--- src/rtl/leaf_stream_buffer_pkg.sv ---
// Shared types and sizing helpers for the leaf stream buffer.
package leaf_pkg;

  localparam int unsigned LEAF_DATA_W = 8;

  typedef logic [LEAF_DATA_W-1:0] leaf_word_t;

  typedef enum logic [1:0] {
    OCC_EMPTY,
    OCC_PARTIAL,
    OCC_FULL
  } leaf_occ_e;

  // Occupancy counter width: must represent 0..depth inclusive.
  function automatic int unsigned LEAF_LVL_W(input int unsigned depth);
    return $clog2(depth) + 1;
  endfunction

endpackage

--- src/rtl/leaf_stream_buffer_if.sv ---
// Ready/valid stream bundle plus buffer status; slave side is the buffer.
interface leaf_stream_buffer_if
  import leaf_pkg::*;
#(
  parameter int unsigned DATA_W = LEAF_DATA_W,
  parameter int unsigned DEPTH  = 4,
  parameter int unsigned CNT_W  = 16
);

  localparam int unsigned LVL_W = LEAF_LVL_W(DEPTH);

  logic              in_valid;
  logic [DATA_W-1:0] in_data;
  logic              in_ready;
  logic              out_valid;
  logic [DATA_W-1:0] out_data;
  logic              out_ready;
  logic [LVL_W-1:0]  level;
  logic [CNT_W-1:0]  xfer_cnt;

  modport master (
    output in_valid, in_data, out_ready,
    input  in_ready, out_valid, out_data, level, xfer_cnt
  );

  modport slave (
    input  in_valid, in_data, out_ready,
    output in_ready, out_valid, out_data, level, xfer_cnt
  );

endinterface

--- src/rtl/leaf_stream_buffer_mem.sv ---
// DEPTH x DATA_W storage array, synchronous write, asynchronous read, no reset.
module leaf_buf_mem #(
  parameter int unsigned DATA_W = 8,
  parameter int unsigned DEPTH  = 4
) (
  input  logic                     clk,
  input  logic                     we,
  input  logic [$clog2(DEPTH)-1:0] waddr,
  input  logic [DATA_W-1:0]        wdata,
  input  logic [$clog2(DEPTH)-1:0] raddr,
  output logic [DATA_W-1:0]        rdata
);

  logic [DATA_W-1:0] mem_q [DEPTH];

  always_ff @(posedge clk) begin
    if (we) mem_q[waddr] <= wdata;
  end

  assign rdata = mem_q[raddr];

endmodule

--- src/rtl/leaf_stream_buffer.sv ---
// Elastic ready/valid buffer: pointers, occupancy level, transfer counter and handshake decode.
module leaf_stream_buffer
  import leaf_pkg::*;
#(
  parameter int unsigned DATA_W = LEAF_DATA_W,
  parameter int unsigned DEPTH  = 4,
  parameter int unsigned CNT_W  = 16
) (
  input logic                 clk,
  input logic                 rst_n,
  leaf_stream_buffer_if.slave bus
);

  localparam int unsigned AW    = $clog2(DEPTH);
  localparam int unsigned LVL_W = LEAF_LVL_W(DEPTH);

  logic [AW-1:0]     wr_ptr_q, wr_ptr_d;
  logic [AW-1:0]     rd_ptr_q, rd_ptr_d;
  logic [LVL_W-1:0]  level_q, level_d;
  logic [CNT_W-1:0]  xfer_cnt_q, xfer_cnt_d;
  leaf_occ_e         occ_q, occ_d;
  logic              push, pop;
  logic              in_ready, out_valid;
  logic [DATA_W-1:0] rdata;

  // Handshake flags decode only the registered occupancy region.
  assign in_ready  = (occ_q != OCC_FULL);
  assign out_valid = (occ_q != OCC_EMPTY);
  assign push      = bus.in_valid && in_ready;
  assign pop       = out_valid && bus.out_ready;

  always_comb begin
    wr_ptr_d   = wr_ptr_q;
    rd_ptr_d   = rd_ptr_q;
    level_d    = level_q;
    xfer_cnt_d = xfer_cnt_q;
    occ_d      = OCC_PARTIAL;
    if (push) wr_ptr_d = wr_ptr_q + AW'(1);
    if (pop) begin
      rd_ptr_d   = rd_ptr_q + AW'(1);
      xfer_cnt_d = xfer_cnt_q + CNT_W'(1);
    end
    unique case ({push, pop})
      2'b10:   level_d = level_q + LVL_W'(1);
      2'b01:   level_d = level_q - LVL_W'(1);
      default: level_d = level_q;
    endcase
    if (level_d == '0)                  occ_d = OCC_EMPTY;
    else if (level_d == LVL_W'(DEPTH))  occ_d = OCC_FULL;
  end

  always_ff @(posedge clk or negedge rst_n) begin
    if (!rst_n) begin
      wr_ptr_q   <= '0;
      rd_ptr_q   <= '0;
      level_q    <= '0;
      xfer_cnt_q <= '0;
      occ_q      <= OCC_EMPTY;
    end else begin
      wr_ptr_q   <= wr_ptr_d;
      rd_ptr_q   <= rd_ptr_d;
      level_q    <= level_d;
      xfer_cnt_q <= xfer_cnt_d;
      occ_q      <= occ_d;
    end
  end

  leaf_buf_mem #(
    .DATA_W(DATA_W),
    .DEPTH (DEPTH)
  ) u_mem (
    .clk  (clk),
    .we   (push),
    .waddr(wr_ptr_q),
    .wdata(bus.in_data),
    .raddr(rd_ptr_q),
    .rdata(rdata)
  );

  assign bus.in_ready  = in_ready;
  assign bus.out_valid = out_valid;
  assign bus.out_data  = out_valid ? rdata : '0;
  assign bus.level     = level_q;
  assign bus.xfer_cnt  = xfer_cnt_q;

endmodule

--- src/flat_wrapper.sv ---
// flat-port wrapper written by rule: the top's interface ports become plain ports
module leaf_stream_buffer_flat import leaf_pkg::*;
#(
  parameter int unsigned DATA_W = LEAF_DATA_W,
  parameter int unsigned DEPTH  = 4,
  parameter int unsigned CNT_W  = 16
)
  (clk, rst_n, bus_in_valid, bus_in_data, bus_out_ready, bus_in_ready, bus_out_valid, bus_out_data, bus_level, bus_xfer_cnt);
  leaf_stream_buffer_if #(.DATA_W(DATA_W), .DEPTH(DEPTH), .CNT_W(CNT_W)) bus_i ();
  input logic clk;
  input logic rst_n;
  input wire logic [$bits(bus_i.in_valid)-1:0] bus_in_valid;
  input wire logic [$bits(bus_i.in_data)-1:0] bus_in_data;
  input wire logic [$bits(bus_i.out_ready)-1:0] bus_out_ready;
  output wire logic [$bits(bus_i.in_ready)-1:0] bus_in_ready;
  output wire logic [$bits(bus_i.out_valid)-1:0] bus_out_valid;
  output wire logic [$bits(bus_i.out_data)-1:0] bus_out_data;
  output wire logic [$bits(bus_i.level)-1:0] bus_level;
  output wire logic [$bits(bus_i.xfer_cnt)-1:0] bus_xfer_cnt;
  assign bus_i.in_valid = bus_in_valid;
  assign bus_i.in_data = bus_in_data;
  assign bus_i.out_ready = bus_out_ready;
  assign bus_in_ready = bus_i.in_ready;
  assign bus_out_valid = bus_i.out_valid;
  assign bus_out_data = bus_i.out_data;
  assign bus_level = bus_i.level;
  assign bus_xfer_cnt = bus_i.xfer_cnt;
  leaf_stream_buffer #(.DATA_W(DATA_W), .DEPTH(DEPTH), .CNT_W(CNT_W)) u_core (.clk(clk), .rst_n(rst_n), .bus(bus_i));
endmodule
--- config.mk ---
export PLATFORM = ihp-sg13g2
export DESIGN_NAME = leaf_stream_buffer_flat
export DESIGN_NICKNAME = d
export VERILOG_FILES = /design/src/rtl/leaf_stream_buffer_pkg.sv /design/src/rtl/leaf_stream_buffer_if.sv /design/src/rtl/leaf_stream_buffer_mem.sv /design/src/rtl/leaf_stream_buffer.sv /design/src/flat_wrapper.sv
export SDC_FILE = /design/constraint.sdc
export NUM_CORES = 1
export LEC_CHECK = 0
export BUFFER_PORTS_ARGS = -buffer_cell sg13g2_buf_4
export CORE_MARGIN = 22
export CORE_UTILIZATION = 35
export CTS_BUF_LIST = sg13g2_buf_2 sg13g2_buf_4 sg13g2_buf_8
export DETAILED_ROUTE_END_ITERATION = 12
export GPL_TIMING_DRIVEN = 0
export SLEW_MARGIN = 20
export SYNTH_ARGS = -nofsm -noshare
export SYNTH_HDL_FRONTEND = slang
export SYNTH_SLANG_ARGS = --single-unit
--- constraint.sdc ---
create_clock -name clk -period 1.3 [get_ports clk]
set_input_delay 0.325 -clock clk [delete_from_list [all_inputs] [get_ports clk]]
set_output_delay 0.325 -clock clk [all_outputs]
set_load 0.02 [all_outputs]
==> impl_metrics.ini, run 1 <==
[synth]
post_synthesis_instance_area_mm2 = 0.00463
ys.warnings.count = 1
netlist_top_cells_area = dfrbpq_1 (60%), mux2_1 (13%), mux4_1 (6.6%)
ys_seq_area_share_pct = 60.3
cell_type_with_the_largest_total_area_after_synthesis = dfrbpq_1
synth_top_cell_area_share_pct = 60.3
yosys_register_bits = 57
avgSynthCellArea_um2 = 25.3
netlist_instances = 183
yosysUniqueCellTypes = 28

[clocking]
max-clock-path-buffers = 2
clk_pin_slew_ns = 0.03
insertion_delay_ns = 0.33
tritoncts_clock_tree = done
tritoncts.num_buffers = 17
h-tree-depth = 4
cts-root-buf = buf_4
clock_sink_count = 57

[min_path]
min_from = bus_in_data[1]
holdPathStages = 2
timing.hold.worst.class = input port to flip-flop
min_delay_worst_endpoint = u_core.u_mem.mem_q[3][1]$_DFFE_PP_

[detailed_routing]
drt_first_iter_violations = 60
wl_mm = 7.41
via_count = 1551
number_of_remaining_drc_errors = 0
metal4_length_um = 43
detail_route.wirelength.metal2_mm = 4.35
dr.pass1.iters = 4
route.antenna.remaining_nets = 0
detail_route.wl_per_cell_um = 25.7
vias_per_cell = 5.39
route.metal3.wl_mm = 3.01

[global_route]
first_global_vias = 1787
grt_use_metal3_pct = 6.47
globalRoutemetal2Util_pct = 11.8
grt_most_used_layer = Metal2
first_pass_grt_wire_length_mm = 12.1
groute.usage.overall_pct = 4.41
globalRoute.totalOverflow = 0
antenna_found_initial = 0
grt_max_degree = 17
groute.layer.metal4.usage_pct = 0

[floorplan]
floorplan.die.width_um = 159
placeableCoreArea_mm2 = 0.0130
floorplan.initialDensity_pct = 35.6
boundaryPins = 41
tapCellCount = 0
floorplan.rows = 30
design.die.area_mm2 = 0.0253
floorplan.die.height_um = 159

[setup_path]
cp_max_fo = 8
required_ns = 0.98
worst_r2r_endpoint = u_core.bus.xfer_cnt[8]$_DFFE_PN0P_
kind_of_capture_point_of_the_worst_setup_path = primary output
critical_path_arrival_ns = 1.02
setup.worst_path.start_class = flip-flop
worstSetupPathType = flip-flop to primary output
rr_startpoint = u_core.occ_q[1]$_DFF_PN0_
rrSetupSlack_ns = 0.10
worst-r2r-cell-count = 6

[sta]
max_freq_mhz = 742
worst_slew_margin_rel_pct = 89.0
tightestPinTransition_ns = 0.275
finClkSkew_ns = 0.00395
final.min_clock_period_ns = 1.35
unrepaired_setup_endpoints_after_global_routing = true
finalMaxSlewViolations = 0
post_route_fraction_of_the_period_consumed_by_the_critical_path_pct = 104
setup_tns_ns = -0.323
final-setup-viol-count = 8
setup_ws_ns = -0.0470
finalHoldViolCount = 0
pins_over_their_fanout_limit = 1

[power]
max-vdd-ir-drop_v = 0.0105
pwr-share-seq_pct = 48.8
static-leakage-power_nw = 477
power.share.combinational_pct = 32.2
clkPwrFrac_pct = 19.0
power_per_cell_area_mw_per_mm2 = 1250
power.internal_mw = 5.90
power.net_switching_mw = 1.71
power.switching_fraction_pct = 22.5

[finish]
layout_common_cells = dfrbpq_1 (56), buf_4 (40), mux2_1 (33)
sequential_cell_area_mm2 = 0.00279
layout.cells.most_common = dfrbpq_1
multi_input_area_mm2 = 0.00177
filler_cell_count = 744
area_delta_synth_final_pct = 32.1
layout-drive-gt1-share_pct = 26.7
fin_nets = 295
count_of_inserted_antenna_diode_cells = 0

[job]
maxCapViolations = 0

[place]
dpl_worst_slack_ns = -0.176
post-dp-hpwl_mm = 5.47
io_buffer_count = 40
place_congestion = 0.485

[run_status]
violated_checks = fanout limit, setup timing
run_status = complete, but fails checks
[worst max-delay path, cell delays in order, from the launching register on]
cell	delay (ns)
dfrbpq_2	0.20
buf_16	0.09
mux4_1	0.19
nor2b_2	0.12
buf_8	0.09
[per-layer routing]
metal   vias to the layer above  share of wire [%]
Metal2                      658                 59
Metal5                        -                  0
Metal3                        9                 41
Metal4                        0               0.58
Metal1                      884                  -
[how the worst max path moves through the flow]
stage | startpoint | endpoint | slack (ns) | cells after the start
CTS | u_core.rd_ptr_q[0]$_DFFE_PN0P_ | bus_out_data[6] | -0.09 | 4
global placement | bus_out_ready | u_core.bus.xfer_cnt[15]$_DFFE_PN0P_ | -0.02 | 6
global route | u_core.rd_ptr_q[0]$_DFFE_PN0P_ | bus_out_data[0] | -0.11 | 4
finish | u_core.rd_ptr_q[0]$_DFFE_PN0P_ | bus_out_data[0] | -0.05 | 4
detailed placement | bus_out_ready | u_core.bus.xfer_cnt[12]$_DFFE_PN0P_ | -0.18 | 7
floorplan | bus_out_ready | u_core.bus.xfer_cnt[12]$_DFFE_PN0P_ | 0.18 | 5
[area by class of cell]
class | instances | area share (%)
buffer | 5 | 0.861
clock buffer | 17 | 6.41
clock inverter | 7 | 0.623
inverter | 3 | 0.267
multi-input combinational | 115 | 29.0
sequential | 57 | 45.7
tie | 32 | 3.80
timing repair buffer | 52 | 13.3
[kinds of logic (layout without fill, tap and decap cells)]
logic type / after synthesis / in the layout / synth area share (%)
AO/OA/AOI/OAI: 6 / 6 / 1.41
other: 1 / 32 / 0.157
multiplexers: 41 / 41 / 19.5
XOR/XNOR: 23 / 23 / 7.21
buffers and inverters: 10 / 84 / 1.84
flip-flops: 57 / 57 / 60.3
AND/OR/NAND/NOR: 45 / 45 / 9.53
[sequential cells by signal, summed over array words and instances, names as in the netlist]
name / cells
u_core.u_mem.mem_q: 32
u_core.wr_ptr_q: 2
u_core.bus.xfer_cnt: 16
u_core.bus.level: 3
u_core.occ_q: 2
u_core.rd_ptr_q: 2
[Yosys cell counts]
master / instances
dfrbpq_1: 57
mux2_1: 33
xnor2_1: 19
nor2b_1: 9
mux4_1: 8
nand2_1: 8
nand4_1: 8
nand3_1: 7
xor2_1: 4
buf_1: 3
inv_1: 3
nor2_1: 3
a21o_1: 2
a22oi_1: 2
and4_1: 2
buf_2: 2
buf_4: 2
a21oi_1: 1
and2_1: 1
and3_1: 1
nand2b_1: 1
nand3b_1: 1
nor3_1: 1
nor3_2: 1
nor4_2: 1
o21ai_1: 1
or2_1: 1
tiehi: 1
[power by group through the flow]
stage               logic, mW  clock network [mW]  registers [mW]
floorplan                1.37                   0            3.69
global placement         2.13                   0            3.70
detailed placement       2.18                   0            3.72
CTS                      2.41                1.48            3.71
global route             2.62                1.56            3.79
finish                   2.45                1.45            3.72
[stage by stage]
step	std cells	hold WS [ns]	cell area (µm²)	utilization (%)	power [mW]
floorplan	214	0.299	4850	-	5.06
global placement	254	0.272	5430	41.8	5.83
detailed placement	263	0.277	5500	42.3	5.90
CTS	288	0.187	6060	46.6	7.60
global route	288	0.169	6110	47.0	7.97
finish	288	0.202	6110	47.0	7.62
[timing repair]
item,in CTS,in global routing
setup buffers,2,1
pin swaps,2,1
setup endpoints to repair,20,14
hold buffers,0,0
gates resized for setup,18,7
(Power assumes the default switching activity.)
==> inputs of run 2 (changes only) <==
- CORE_MARGIN: 22 -> unset
- SETUP_SLACK_MARGIN: unset -> 0.2
==> impl_metrics.ini, run 2 (synthesis gave the netlist of run 1 again) <==
[run_status]
violated_checks = fanout limit, setup timing
run_status = complete, but fails checks

[setup_path]
worst_r2r_endpoint = u_core.u_mem.mem_q[0][5]$_DFFE_PP_
setup.worst_path.start_class = flip-flop
critical_path_arrival_ns = 1.07
required_ns = 0.98
worstPathCellList = buf_8, buf_16, mux4_1, nor2b_2, buf_8
worst_path_max_delay_cell = mux4_1
worst-r2r-cell-count = 7
worstSetupPathType = flip-flop to primary output
rrSetupSlack_ns = 0.24
max_stage_delay_ns = 0.20
rr_startpoint = u_core.occ_q[0]$_DFF_PN0_
path_buf_inv = 3
worst_path_most_repeated_cell = buf_8
crit_cells = 5
kind_of_capture_point_of_the_worst_setup_path = primary output
cp_top_family = buffers and inverters
cp_max_fo = 8

[detailed_routing]
vias_per_cell = 5.39
route.antenna.remaining_nets = 0
detail_route.wl_per_cell_um = 25.5
via_count = 1627
detail_route.wirelength.metal2_mm = 4.57
wl_mm = 7.71
number_of_remaining_drc_errors = 0
drt_first_iter_violations = 62
dr.pass1.iters = 4
metal4_length_um = 35
route.metal3.wl_mm = 3.10

[finish]
area_delta_synth_final_pct = 38.7
fin_nets = 309
layout-drive-gt1-share_pct = 32.8
layout_common_cells = dfrbpq_1 (49), buf_4 (34), buf_8 (34)
count_of_inserted_antenna_diode_cells = 0
postLayoutCellArea_mm2 = 0.00642
largest_register_ffs = 32
max_flop_register = u_core.u_mem.mem_q
layout.cells.non_filler = 302
layout.cells.most_common = dfrbpq_1

[clocking]
tritoncts_clock_tree = done
clk_pin_slew_ns = 0.03
tritoncts.num_buffers = 17
insertion_delay_ns = 0.33
cts-root-buf = buf_4
max-clock-path-buffers = 2
clock_sink_count = 57
h-tree-depth = 4
cts.hold.buffers_added = 0

[sta]
worst_slew_margin_rel_pct = 90.2
tightestPinTransition_ns = 0.246
fin_hold_ws_ns = 0.201
final.min_clock_period_ns = 1.40
final-setup-viol-count = 8
post_route_fraction_of_the_period_consumed_by_the_critical_path_pct = 107
unrepaired_setup_endpoints_after_global_routing = true
finalHoldViolCount = 0
max_freq_mhz = 716
finalMaxSlewViolations = 0
finClkSkew_ns = 0.00329
setup_ws_ns = -0.0957
pins_over_their_fanout_limit = 1

[place]
placed_cells = 263
place_congestion = 0.477
placed_area_mm2 = 0.00550
post-dp-hpwl_mm = 5.35
io_buffer_count = 40

[floorplan]
tapCellCount = 0
placeableCoreArea_mm2 = 0.0130
floorplan.die.height_um = 150
floorplan.die.width_um = 150
floorplan.initialDensity_pct = 35.6
design.die.area_mm2 = 0.0225
floorplan.rows = 30
boundaryPins = 41

[power]
static-leakage-power_nw = 464
max-vdd-ir-drop_v = 0.0113
power_per_cell_area_mw_per_mm2 = 1240
total_power_mw = 7.96

[global_route]
antenna_found_initial = 0
groute.usage.overall_pct = 4.99
globalRoute.totalOverflow = 0
grt_max_degree = 17
first_global_vias = 1785
first_pass_grt_wire_length_mm = 11.9

[min_path]
timing.hold.worst.class = input port to flip-flop
holdPathStages = 2
min_delay_worst_endpoint = u_core.u_mem.mem_q[3][4]$_DFFE_PP_
min_from = bus_in_data[4]

[job]
maxCapViolations = 0
[run 2: changes by cell type in the layout (fill, tap and decap cells not counted), sizes merged]
cell,before,now
buf,74,88
[run 2: per-layer routing]
metal	share of wire, %	track usage [%]
Metal2	59	13.0
Metal3	40	7.54
Metal4	0.45	0
Metal5	0	0
[run 2: final cells by class]
type	count	area, µm²
Tie cell	32	232
Timing Repair Buffer	64	1040
Inverter	3	21.8
Fill cell	727	6590
Buffer	7	92.5
Clock buffer	17	392
Multi-Input combinational cell	115	1790
Clock inverter	7	38.1
Sequential cell	57	2810
[run 2: power breakdown]
group	total, mW	switching, mW	internal [mW]
Clock	1.46	0.519	0.940
Combinational	2.78	0.951	1.83
Sequential	3.72	0.326	3.39
Total	7.96	1.80	6.16
[run 2: how the worst max path moves through the flow]
| stage | start | to | slack [ns] |
|---|---|---|---|
| 2_1_floorplan | u_core.bus.xfer_cnt[6]$_DFFE_PN0P_ | u_core.bus.xfer_cnt[12]$_DFFE_PN0P_ | 0.21 |
| 3_3_place_gp | bus_out_ready | u_core.bus.xfer_cnt[15]$_DFFE_PN0P_ | 0.02 |
| 3_5_place_dp | u_core.rd_ptr_q[0]$_DFFE_PN0P_ | bus_out_data[5] | -0.17 |
| 4_1_cts | u_core.rd_ptr_q[0]$_DFFE_PN0P_ | bus_out_data[5] | -0.13 |
| 5_1_grt | u_core.rd_ptr_q[0]$_DFFE_PN0P_ | bus_out_data[5] | -0.17 |
| 6_report | u_core.rd_ptr_q[0]$_DFFE_PN0P_ | bus_out_data[5] | -0.1 |
[run 2: repair_timing]
item | CTS | global route
endpoints found under the hold margin | 0 | 0
resized for setup | 41 | 21
pin swaps | 5 | 10
setup buffers | 9 | 6
setup endpoints to repair | 52 | 45
[run 2: through the flow]
| stage | TNS (ns) | util [%] | setup slack [ns] |
|---|---|---|---|
| after detailed placement | -1.25 | 42.3 | -0.167 |
| final | -0.653 | 49.3 | -0.0957 |
| after global routing | -1.15 | 49.3 | -0.169 |
| after floorplan | 0 | - | 0.213 |
| after global placement | 0 | 41.8 | 0.0239 |
| after CTS | -0.812 | 48.2 | -0.128 |
